### src/rtl/gate_vector_sequencer.sv
// Walks {a,b} through 00,01,10,11, holds each vector for DWELL cycles, then
// checks seven observed gate outputs against the ideal truth table.
module gate_vector_sequencer #(
  parameter int unsigned DWELL = 10
) (
  input  logic       clk,
  input  logic       rst,
  input  logic       start,
  output logic       a,
  output logic       b,
  input  logic       and_in,
  input  logic       nand_in,
  input  logic       or_in,
  input  logic       nor_in,
  input  logic       xor_in,
  input  logic       xnor_in,
  input  logic       not_in,
  output logic       busy,
  output logic       done,
  output logic       pass,
  output logic [2:0] err_count,
  output logic [3:0] fail_vec,
  output logic [1:0] step
);

  // state | meaning
  // IDLE  | waiting for start after reset
  // DRIVE | holding vector {a,b}=step while the dwell counter runs
  // CHECK | one-cycle compare of the observed gate outputs
  // DONE  | sweep finished, results held until the next start
  typedef enum logic [1:0] {IDLE, DRIVE, CHECK, DONE} state_t;

  localparam logic [7:0] DWELL_LAST = 8'(DWELL - 1);

  state_t     state_q, state_d;
  logic [7:0] dwell_q, dwell_d;
  logic [1:0] step_q, step_d;
  logic       a_q, a_d, b_q, b_d;
  logic [2:0] err_q, err_d;
  logic [3:0] fail_q, fail_d;

  logic [6:0] obs, expect_v;
  logic       mismatch;

  assign obs = {and_in, nand_in, or_in, nor_in, xor_in, xnor_in, not_in};

  // Written as a default-high flag so an unknown input compare leaves it set.
  always_comb begin
    expect_v = {a_q & b_q, ~(a_q & b_q), a_q | b_q, ~(a_q | b_q),
                a_q ^ b_q, ~(a_q ^ b_q), ~a_q};
    mismatch = 1'b1;
    if (obs == expect_v) mismatch = 1'b0;
  end

  always_ff @(posedge clk or posedge rst) begin
    if (rst) state_q <= IDLE;
    else     state_q <= state_d;
  end

  always_comb begin
    state_d = state_q;
    case (state_q)
      IDLE:    if (start) state_d = DRIVE;
      DRIVE:   if (dwell_q == DWELL_LAST) state_d = CHECK;
      CHECK:   state_d = (step_q == 2'd3) ? DONE : DRIVE;
      DONE:    if (start) state_d = DRIVE;
      default: state_d = IDLE;
    endcase
  end

  always_comb begin
    dwell_d = dwell_q;
    step_d  = step_q;
    a_d     = a_q;
    b_d     = b_q;
    err_d   = err_q;
    fail_d  = fail_q;
    case (state_q)
      IDLE, DONE: begin
        if (start) begin
          dwell_d    = 8'd0;
          step_d     = 2'd0;
          {a_d, b_d} = 2'b00;
          err_d      = 3'd0;
          fail_d     = 4'd0;
        end
      end
      DRIVE: dwell_d = dwell_q + 8'd1;
      CHECK: begin
        // At most one count per vector, so err_count tops out at 4.
        if (mismatch) begin
          fail_d[step_q] = 1'b1;
          err_d          = err_q + 3'd1;
        end
        if (step_q != 2'd3) begin
          step_d     = step_q + 2'd1;
          {a_d, b_d} = step_q + 2'd1;
          dwell_d    = 8'd0;
        end else begin
          {a_d, b_d} = 2'b00;
        end
      end
      default: ;
    endcase
  end

  always_ff @(posedge clk or posedge rst) begin
    if (rst) begin
      dwell_q <= 8'd0;
      step_q  <= 2'd0;
      a_q     <= 1'b0;
      b_q     <= 1'b0;
      err_q   <= 3'd0;
      fail_q  <= 4'd0;
    end else begin
      dwell_q <= dwell_d;
      step_q  <= step_d;
      a_q     <= a_d;
      b_q     <= b_d;
      err_q   <= err_d;
      fail_q  <= fail_d;
    end
  end

  always_comb begin
    busy = (state_q == DRIVE) || (state_q == CHECK);
    done = (state_q == DONE);
    pass = (state_q == DONE) && (err_q == 3'd0);
  end

  assign a         = a_q;
  assign b         = b_q;
  assign step      = step_q;
  assign err_count = err_q;
  assign fail_vec  = fail_q;

endmodule
### config.mk
export PLATFORM = asap7
export DESIGN_NAME = gate_vector_sequencer
export DESIGN_NICKNAME = d
export VERILOG_FILES = /design/src/rtl/gate_vector_sequencer.sv
export SDC_FILE = /design/constraint.sdc
export NUM_CORES = 1
export LEC_CHECK = 0
export BUFFER_PORTS_ARGS = -buffer_cell BUFx2_ASAP7_75t_R
export CORE_ASPECT_RATIO = 1.5
export CORE_MARGIN = 2
export CORE_UTILIZATION = 35
export CORNER = BC
export DETAILED_ROUTE_END_ITERATION = 10
export GPL_TIMING_DRIVEN = 1
export PLACE_DENSITY = 0.63
export SYNTH_ARGS = -nofsm -noshare
export SYNTH_HDL_FRONTEND = slang
export SYNTH_SLANG_ARGS = --single-unit
### constraint.sdc
# times in ps, capacitances in fF
create_clock -name clk -period 160 [get_ports clk]
set_input_delay 16 -clock clk [delete_from_list [all_inputs] [get_ports clk]]
set_output_delay 16 -clock clk [all_outputs]
set_load 5 [all_outputs]
Yosys cells after proc, flatten, opt, wreduce, memory -nomap -nowiden --
Cells that the tools add are included. W data, S select, Z words.
Word-level totals: flip-flop bits (word level) 21, bits of input ports 10, output and inout port bits 14, word-level logic and storage cells 66
Cells by class: $add $sub $neg 3, order comparisons 2, equal/unequal tests 11, mux-type cells 23, bitwise gates (word level) 8, reduce and logical (&&, ||, !) cells 12
Operators by type and width (number):
- $pmux W8 S3 | 1
- $mux W8 | 2
- $mux W2 | 5
- $add A8 B1 Y8 const B | 1
- $eq A8 B4 Y1 const B | 1
- $mux W4 | 2
- $ne A2 B2 Y1 const B | 4
- $pmux W4 S2 | 1
- $eq A7 B7 Y1 | 1
- $eq A2 B2 Y1 const B | 3
- $mux W3 | 2
- $pmux W2 S3 | 1
- $pmux W3 S2 | 1
- $reduce_and A2 Y1 | 3
- $reduce_and A3 Y1 | 2
- $mux W1 | 4
- $not A1 Y1 | 4
- $or A4 B4 Y4 | 1
- $pmux W1 S2 | 2
- $pmux W2 S2 | 1
- $add A3 B1 Y3 const B | 1
- $logic_not A3 Y1 | 1
- $lt A2 B3 Y1 const B | 1
- $add A2 B1 Y2 const B | 1
- 12 further kinds | 13

Logic depth before layout (Yosys ltp) --
Gate-level depths: netlist (run 1).
word-level depth 7, mapped depth 6, mapped depth without buffers 5

Worst setup path before layout (run 1) --
OpenSTA, ideal clock, no wires.
kind reg2reg, start register a_q, in the netlist a, end register err_q[0], in the netlist err_count[0], setup time 14.8 ps, arrival 163.9 ps, slack -18.7 ps, stages on the path, launching flop included 7, path buffers 1, cell sequence DFFASRHQNx1 BUFx6f AND3x1 AO21x1 AO32x2 NAND3x2 AO221x2
Between the ends: cells in the longest elaborated chain, start to end 5
RTL lines:
- from (decl) | line 38 | logic a_q, a_d, b_q, b_d;
- from (signal assigned) | line 111 | a_q <= 1'b0;
- from (signal assigned) | line 118 | a_q <= a_d;
- $xor A1 B1 Y1 (tied with other cells) | line 50 | a_q ^ b_q, ~(a_q ^ b_q), ~a_q};
- $not A1 Y1 (on tied branches) | line 50, 49
- $eq A7 B7 Y1 (*) | line 52 | if (obs == expect_v) mismatch = 1'b0;
- $ne A2 B2 Y1 (no line) (*)
- $reduce_and A3 Y1 (no line) (*)
- to (signal assigned) | line 120 | err_q <= err_d;
- to (decl) | line 39 | logic [2:0] err_q, err_d;
Mark *: on every way between the ends. The rest lies on a longest branch, timed or not. A chain may end at the register's enable or synchronous reset.

Worst setup path after layout (run 1) --
Ends and elaborated chain as after synthesis.

==> summary.md, run 1 <==
| Metric | Value |
|---|---|
| Skew-Pair Late Insertion Delay | 34 ps |
| # hold bufs at CTS | 0 |
| Clock tree from TritonCTS | built |
| # setup viols final | 13 |
| R2R depth | 6 |
| Vias in the first global route | 1530 |
| Total stage count of the critical path | 6 |
| Sequential share of the synthesized area | 40.6% |
| Initial core utilization | between 30% and 40% |
| Fin Hold WS | 9.28 ps |
| Longest Clk Path Bufs | 2 |
| Syn-to-layout area delta | 42.0% |
| Post-synth cell types | 33 |
| Share of cells above drive strength 1 | around 44% |
| Slowest CP cell | DFFASRHQNx1 |
| Die area | 133 um2 |
| Initial drt markers | 41 |
| Vias/cell | about 5.5 |
| Slew headroom | 58.8% |
| DR WL/cell | 1.42 um |
| Setup CP Type | reg2reg |
| Status | finished, violations left |
| Boundary Pins | 24 |
| RSZ-0062 raised after global routing | true |
| Critical Path Max Stage Delay | 49 ps |
| Detail Route Antenna Nets | 0 |
| Largest net degree at the start of global routing | 22 |
| Buf+Inv Stages, Crit Path | 1 |
| Yosys top cell by area | DFFASRHQNx1 |
| Final worst slack | -24.4 ps |
| Max Transition Viols Final | 0 |
| Fin nets | roughly 240 |
| Crit. End Element | flop |
| # rows | 33 |
| Top cells by area, synth | DFFASRHQNx1, INVx1, AO32x1 |
| Post-Syn Area per Cell | 0.135 um2 |
| Mapped Area | 19.6 um2 |
| Seq cells post-synth | 21 |
| Design Area, Final | 27.8 um2 |
| Drt pass-1 iters | 2 |
| Buffers on Ports | 23 |
| Post-route DRC | 0 |
| P_leak | 16.2 nW |
| GRT Resource Usage Total | 3.85% |
| Dpl cell area | about 26 um2 |
| HP Class | in2async |
| Number of synthesis warnings | 1 |
| Root buffer cell | BUFx2 |
| CP delay by family, top | compound AO/OA/AOI/OAI gates |
| Die X | 10.1 um |
| Cells after synthesis | 145 |
| Routed WL | roughly 420 um |
| Tot Pwr | 1.25 mW |
| Worst Setup Start Kind | flop |
| Arr. time, crit path | 206 ps |
| Antenna cell count | 0 |
| Finished Layout Cells | 293 |
| Period utilization | 115% |
| Worst Skew | 2.79 ps |
| Fmax | 5420 MHz |
| # placed instances | 276 |
| Worst-Margin Slew | 132 ps |
| Overflow after GRT | 0 |
| CP Data Required Time | 182 ps |
| Total clock sinks | 21 |
| Clock-pin transition on the worst setup and hold timing paths | 25 ps |
| Maximum VDD drop | 0.00628 V |
| PD cells | 44800 nW/um2 |
| Violated checks | negative setup slack |
| Htree depth | 1 |
| First-pass GRT wire length | 677 um |
| Post-detail-place hpwl | 331 um |
| Cells along the critical path | BUFx6f -> AND3x1 -> AO21x1 -> AO32x2 -> NAND3x2 -> AO221x2 |
| Minimum clock period | 184 ps |
| Area fraction of the dominant cell type after synthesis | 40.6% |
| Vias | 1618 |
| Die Ht | roughly 13 um |
| Cts bufs inserted | 3 |
| Crit-path max FO | 10 |
| Final Hold Fails | 0 |
| Core area | between 50 and 60 um2 |
| MaxCap Viol Count | 0 |
| Global placer's final weighted congestion | ~0.53 |
[layout by cell type, fill, tap and decap left out, types with 2 or more instances in the layout]
master / instances
OAI22x1: 3
AND3x1: 5
NOR2x1: 7
AO32x1: 8
AND4x1: 4
NAND2x1: 7
OA21x2: 6
TIEHIx1: 21
AND4x2: 3
BUFx3: 37
OR2x2: 2
OR3x1: 8
INVx2: 2
DFFASRHQNx1: 21
OR4x1: 2
OAI21x1: 6
BUFx6f: 5
AOI21x1: 2
BUFx2: 24
AO21x1: 8
INVx1: 22
AND2x2: 10
NAND2x2: 2
[through the flow]
stage	TNS (ps)	worst slack (ps)	util (%)
global route	-264	-29.0	51.7
global placement	-138	-22.1	48.5
CTS	-193	-24.2	50.0
finish	-182	-24.4	51.7
floorplan	-113	-18.1	-
detailed placement	-148	-23.6	48.5
[cells by family (layout without fill, tap and decap cells)]
logic type | after synthesis | count (layout) | share of synthesized area, %
and+or+nand+nor | 54 | 54 | 26.3
DFF | 21 | 21 | 40.6
xor gates and xnor gates | 1 | 1 | 0.893
AOI/OAI and AO/OA | 38 | 38 | 23.0
buffers and inverters | 29 | 91 | 8.26
adders and majority gates | 1 | 1 | 0.670
other | 1 | 21 | 0.223
[path summary, 6_finish.rpt]
check | startpoint | end | slack, ps
min | rst | fail_vec[0] | 9
max reg2reg | a | err_count[0] | -24
max | a | err_count[0] | -24
min in group clk | start | state_q[0] | 14
max in group asynchronous | rst | err_count[0] | 127
min reg2reg | fail_vec[0] | fail_vec[0] | 47
[layout make-up]
class                      instances  area [um2]
inverter                          25        1.17
tie                               21       0.919
tap                               66        1.92
sequential                        21        7.96
timing repair buffer              62        5.42
clock buffer                       4       0.292
multi-input combinational         94        10.1
fill                             318        26.1
[cells in the mapped netlist (all sizes together)]
library cell and n:
AO211 1, AO32 9, NAND3 1, MAJ 1
AND2 10, DFFASRHQN 21, AO21 8, AO22 1
AOI21 2, OA21 6, AND5 1, NOR2 8
BUF 4, OAI21 6, NAND2 9, OR3 8
OAI22 3, XOR2 1, OA31 1, OR2 2
AND4 7, OR4 3, AO221 1, TIEHI 1
AND3 5, INV 25
[per-layer routing]
layer / vias up / wire length, um / track usage [%]
M4: 13 / 27 / 1.15
M5: 0 / 7 / 0.967
M2: 895 / 156 / 8.04
M3: 62 / 224 / 8.36
M6: 0 / 0 / 0
M1: 648 / - / -
M7: - / 0 / 0
[where the power goes]
group	internal (mW)	switching [mW]
Clock	0.0335	0.0574
Combinational	0.439	0.412
Sequential	0.250	0.0570
[flip-flops by register name, indices dropped and copies added, names as in the netlist]
register / flops
a: 1
b: 1
step: 2
fail_vec: 4
state_q: 2
err_count: 3
dwell_q: 8
[repair_timing]
item                       in CTS  in global routing
setup endpoints to repair      15                 20
setup buffers                   5                  7
pin swaps                      10                  5
gates resized for setup         3                  7
gates cloned                    0                  1
No activity file was read; power rests on OpenSTA's default activity.
==> inputs of run 2 (changes only) <==
--- a/config.mk
+++ b/config.mk
@@ -6,13 +6,13 @@
 export NUM_CORES = 1
 export LEC_CHECK = 0
 export BUFFER_PORTS_ARGS = -buffer_cell BUFx2_ASAP7_75t_R
-export CORE_ASPECT_RATIO = 1.5
+export CORE_ASPECT_RATIO = 2
 export CORE_MARGIN = 2
-export CORE_UTILIZATION = 35
+export CORE_UTILIZATION = 45
 export CORNER = BC
 export DETAILED_ROUTE_END_ITERATION = 10
 export GPL_TIMING_DRIVEN = 1
-export PLACE_DENSITY = 0.63
+export PLACE_DENSITY = 0.76
 export SYNTH_ARGS = -nofsm -noshare
 export SYNTH_HDL_FRONTEND = slang
 export SYNTH_SLANG_ARGS = --single-unit
==> run 2 against run 1 <==
The flow still finishes with violations (negative setup slack); die area down 13%; cell area increased by 1.9%; count of clock-buffer cells in the layout unchanged; critical path depth rose by 1; non-clock buffer count is 2 higher; sequential power is essentially flat; flip-flop and latch count unchanged; wire length increased by 18%; combinational power increased by 4.7%; setup slack improved by 0.90 ps; total power grew 3.2%; register-to-register slack hardly changed.
==> summary.md, run 2 (same netlist as run 1, synthesis figures left out) <==
| Metric | Value |
|---|---|
| PD cells | between 40000 and 50000 nW/um2 |
| Syn-to-layout area delta | 44.8% |
| Initial core utilization | a little under half |
| Die Ht | 13.3 um |
| CP Data Required Time | 191 ps |
| P_leak | 17.1 nW |
| GRT Resource Usage Total | 4.74% |
| Crit. End Element | flop |
| Most frequent CP cell | BUFx6f |
| Drt pass-1 iters | 4 |
| Post-route DRC | 0 |
| Boundary Pins | 24 |
| Place WS | -21.9 ps |
| Detail Route Antenna Nets | 0 |
| Slew headroom | between 50 and 60% |
| # rows | 33 |
| Die area | ~120 um2 |
| HP Class | in2async |
| Largest net degree at the start of global routing | 22 |
| Die X | 8.67 um |
| Antenna cell count | 0 |
| Violated checks | negative setup slack |
| Buf+Inv Stages, Crit Path | 3 |
| Crit-path max FO | 7 |
| MaxCap Viol Count | 0 |
| Clock-pin transition on the worst setup and hold timing paths | 26 ps |
| Commonest non-fill, non-tap cell in the layout | BUFx3 |
| Fmax | 5450 MHz |
| Fin nets | 240 |
| Cells along the critical path | BUFx6f -> BUFx6f -> AND4x2 -> OA31x2 -> BUFx6f -> NAND3x2 -> AO32x1 |
| Vias | 1690 |
| Setup CP Type | reg2reg |
| Skew-Pair Late Insertion Delay | 35 ps |
| Max reg flops | 8 |
| Global placer's final weighted congestion | 0.560 |
| Total clock sinks | 21 |
| # setup viols final | 21 |
| Worst Skew | 3.61 ps |
| Largest Register | dwell_q |
| Reg2reg start | a |
| Longest Clk Path Bufs | 2 |
| Root buffer cell | BUFx2 |
| Critical Path Max Stage Delay | 46 ps |
| Vias in the first global route | roughly 1700 |
| Htree depth | 1 |
| Post-route setup TNS | -326 ps |
| Worst-Margin Slew | roughly 140 ps |
| Buffers on Ports | 23 |
| Overflow after GRT | 0 |
| Final worst slack | -23.5 ps |
| Maximum VDD drop | 0.0140 V |
| # hold bufs at CTS | 0 |
| Minimum clock period | 183 ps |
| WL M2 | 153 um |
| Clock tree from TritonCTS | built |
| DR WL/cell | 1.66 um |
| Setup crit start | a |
| Status | finished, violations left |
| Dpl cell area | 26.0 um2 |
| Design Area, Final | 28.4 um2 |
| WL M4 | about 27 um |
| Fin Hold WS | 9.65 ps |
| Max Transition Viols Final | 0 |
| Vias/cell | 5.73 |
| CP delay by family, top | compound AO/OA/AOI/OAI gates |
| First-pass GRT wire length | 740 um |
| Share of cells above drive strength 1 | 44.1% |
| Cts bufs inserted | 3 |
| Core area | 40.9 um2 |
| Routed WL | 489 um |
| Slowest CP cell | DFFASRHQNx1 |
| Worst Setup Start Kind | flop |
| Most frequent cells in the layout | BUFx3, BUFx2, INVx1 |
| Post-detail-place hpwl | 361 um |
| Period utilization | 115% |
| RSZ-0062 raised after global routing | true |
| Arr. time, crit path | approximately 210 ps |
| Final Hold Fails | 0 |
| Util after Layout | 69.4% |
| Initial drt markers | 33 |
| M3 WL | 298 um |
==> run 2: cell count changes in the layout (fill, tap and decap cells not counted) <==
cell	delta
NAND2x2	-2
BUFx3	-4
BUFx2	-1
AND2x2	-1
NAND2x1	+2
AND2x4	+1
BUFx6f	+7
==> run 2: path summary, 6_finish.rpt <==
| kind | slack, ps | end | depth (start not counted) |
|---|---|---|---|
| worst max-delay path | -23 | fail_vec[3] | 7 |
| min in group clk | 13 | state_q[0] | 4 |
| worst min-delay path | 10 | dwell_q[5] | 2 |
| worst max register to register | -23 | fail_vec[3] | 7 |
| max in group asynchronous | 126 | err_count[1] | 2 |
| worst min register to register | 47 | fail_vec[3] | 2 |
==> run 2: layer usage <==
metal / up-vias / part of all wire [%] / global-route usage [%]
M7: - / 0 / 0
M6: 0 / 0 / 0
M5: 0 / 1.8 / 1.03
M4: 10 / 5.5 / 1.18
M3: 92 / 61 / 12.2
M2: 938 / 31 / 7.86
M1: 650 / - / -
==> run 2: through the flow <==
step | power [mW] | cells
detailed placement | 1.05 | 274
finish | 1.29 | 295
global route | 1.33 | 295
global placement | 1.04 | 274
floorplan | 0.874 | 165
CTS | 1.22 | 288
==> run 2: repair_timing <==
item	CTS	global route
hold endpoints to repair	0	0
pin swaps	9	9
setup buffers	10	7
resized for setup	5	9
setup endpoints to repair	17	25
==> run 2: area by class of cell <==
class                      instances  area [um2]
inverter                          25        1.17
multi-input combinational         94        10.1
fill                             206        12.5
tie                               21       0.919
timing repair buffer              64        6.02
clock buffer                       4       0.292
tap                               66        1.92
sequential                        21        7.96
==> run 2: where the power goes <==
group / switching [mW] / internal, mW / leakage [nW]
Combinational: 0.429 / 0.461 / 14.7
Clock: 0.0587 / 0.0335 / 0.174
Sequential: 0.0562 / 0.250 / 2.23
Total: 0.544 / 0.745 / 17.1
==> inputs of run 3 (changes only) <==
--- a/config.mk
+++ b/config.mk
@@ -8,11 +8,11 @@
 export BUFFER_PORTS_ARGS = -buffer_cell BUFx2_ASAP7_75t_R
 export CORE_ASPECT_RATIO = 2
 export CORE_MARGIN = 2
-export CORE_UTILIZATION = 45
+export CORE_UTILIZATION = 51
 export CORNER = BC
 export DETAILED_ROUTE_END_ITERATION = 10
 export GPL_TIMING_DRIVEN = 1
-export PLACE_DENSITY = 0.76
+export PLACE_DENSITY = 0.83
 export SYNTH_ARGS = -nofsm -noshare
 export SYNTH_HDL_FRONTEND = slang
 export SYNTH_SLANG_ARGS = --single-unit
==> run 3 against run 2 <==
The flow still finishes with violations (negative setup slack); core utilization increased by 7.9 points; sequential share of layout area increased by 0.44 points; die area decreased by 7.4%; final cell count decreased by 2.7%; critical path type unchanged; largest power group unchanged.
==> summary.md, run 3 (same netlist as run 1, synthesis figures left out) <==
| Metric | Value |
|---|---|
| Place WS | -22.6 ps |
| M3 WL | around 310 um |
| Maximum VDD drop | 0.0137 V |
| Post-detail-place hpwl | between 300 and 400 um |
| Fmax | 5300 MHz |
| First-pass GRT wire length | between 800 and 900 um |
| Post-route setup TNS | -282 ps |
| Finished Layout Cells | 287 |
| Syn-to-layout area delta | 42.6% |
| Clock-pin transition on the worst setup and hold timing paths | 30 ps |
| CP delay by family, top | compound AO/OA/AOI/OAI gates |
| Die X | 8.38 um |
| PD cells | around 46000 nW/um2 |
| Final Hold Fails | 0 |
| WL M4 | 37 um |
| Critical Path Max Stage Delay | 47 ps |
| R2r setup slk | -29 ps |
| Max Used Layer | M5 |
| P_leak | ~17 nW |
| Sw frac | 44.0% |
| Crit path capture | err_count[0] |
| Cell Int Power | 717 uW |
| Minimum clock period | between 150 and 200 ps |
| Post-route DRC | 0 |
| Slowest CP cell | DFFASRHQNx1 |
| Core area | 36.2 um2 |
| Worst Skew | 3.93 ps |
| Commonest non-fill, non-tap cell in the layout | BUFx3 |
| Total stage count of the critical path | 6 |
| Vias in the first global route | 1784 |
| Htree depth | 1 |
| R2R depth | 6 |
| # hold bufs at CTS | 0 |
| Overflow after GRT | 0 |
| Crit-path max FO | 11 |
| Routed WL | 504 um |
| Sw Pwr | 563 uW |
| Root buffer cell | BUFx2 |
| R2r endpoint | err_count[0] |
| DR WL/cell | 1.76 um |
| # rows | 31 |
| Boundary Pins | 24 |
| Crit. End Element | flop |
| Fin Hold WS | 6.13 ps |
| WL M2 | 141 um |
| MaxCap Viol Count | 0 |
| CP Data Required Time | 183 ps |
| Largest Register | dwell_q |
| HP Class | in2async |
| Slew headroom | about three fifths |
| Die Ht | 12.8 um |
| Antenna cell count | 0 |
| Total clock sinks | 21 |
| Setup CP Type | reg2reg |
| Worst Setup Start Kind | flop |
| Drt pass-1 iters | 4 |
| GRT Resource Usage Total | 5.80% |
| Longest Clk Path Bufs | 2 |
| Violated checks | negative setup slack |
| Max reg flops | 8 |
| # placed instances | 270 |
| Clk pwr share | 7.6% |
| Initial drt markers | 61 |
| Worst-Margin Slew | around 130 ps |
| Max Transition Viols Final | 0 |
| Largest net degree at the start of global routing | 22 |
| Final worst slack | -28.8 ps |
| Vias/cell | 6.03 |
| Setup crit start | a |
| Reg2reg start | a |
| Initial core utilization | a little over half |
| Share of cells above drive strength 1 | 45.3% |
| Most frequent cells in the layout | BUFx3, BUFx2, INVx1, DFFASRHQNx1, TIEHIx1 |
| Detail Route Antenna Nets | 0 |
| RSZ-0062 raised after global routing | true |
| Period utilization | 118% |
| Clock tree from TritonCTS | built |
| Fin nets | ~240 |
| Cts bufs inserted | 3 |
| # setup viols final | 21 |
| Status | finished, violations left |
| Arr. time, crit path | 212 ps |
| Global placer's final weighted congestion | 0.570 |
| Buffers on Ports | 23 |
| Share of power burned in registers | 24.0% |
| Vias | roughly 1700 |
| Comb pwr share | 68.4% |
| Skew-Pair Late Insertion Delay | 37 ps |
| Buf+Inv Stages, Crit Path | 1 |
| Die area | 107 um2 |
| Cells along the critical path | BUFx6f -> AND3x1 -> AO21x1 -> AO32x2 -> NAND3x2 -> AO221x2 |
[run 3: worst register-to-register path, stage delays in order, from the launching register on]
cell,delay (ps)
DFFASRHQNx1,47
BUFx6f,20
AND3x1,13
AO21x1,15
AO32x2,33
NAND3x2,21
AO221x2,28
[run 3: how the worst min path moves through the flow]
stage / cells past startpoint / slack, ps / start / end
after floorplan: 1 / 31 / rst / a
after global placement: 2 / 46 / fail_vec[3] / fail_vec[3]
after detailed placement: 2 / 47 / fail_vec[3] / fail_vec[3]
after CTS: 2 / 7 / rst / dwell_q[6]
after global routing: 2 / 8 / rst / b
final: 2 / 6 / rst / dwell_q[4]
[run 3: final cells by class]
class / count / area [um2]
clock buffer: 3 / 0.219
clock inverter: 1 / 0.0875
fill: 190 / 8.22
inverter: 25 / 1.18
multi-input combinational: 94 / 10.3
sequential: 21 / 7.96
tap: 62 / 1.81
tie: 21 / 0.919
timing repair buffer: 60 / 5.50
[run 3: stage by stage]
stage | power (mW) | util [%] | instance area [um2]
final | 1.28 | 77.3 | 27.9
after global routing | 1.32 | 77.3 | 27.9
after CTS | 1.24 | 75.9 | 27.4
after detailed placement | 1.04 | 71.1 | 25.7
after global placement | 1.03 | 71.1 | 25.7
after floorplan | 0.874 | - | 20.5
[run 3: timing repair]
| item | 4_1_cts | 5_1_grt |
|---|---|---|
| setup buffers | 11 | 4 |
| resized for setup | 12 | 9 |
| setup endpoints to repair | 17 | 24 |
| pin swaps | 14 | 8 |
[run 3: per-layer routing]
metal | track usage (%) | up-vias
M1 | - | 644
M2 | 9.88 | 961
M3 | 14.9 | 109
M4 | 1.09 | 18
M5 | 1.30 | 0
M6 | 0 | 0
M7 | 0 | -
[run 3: power by group through the flow]
stage | Clock [mW] | Combinational, mW | Sequential [mW]
6_report | 0.0979 | 0.875 | 0.307
3_3_place_gp | 0 | 0.719 | 0.308
3_5_place_dp | 0 | 0.734 | 0.311
2_1_floorplan | 0 | 0.549 | 0.325
5_1_grt | 0.105 | 0.901 | 0.310
4_1_cts | 0.0994 | 0.833 | 0.304
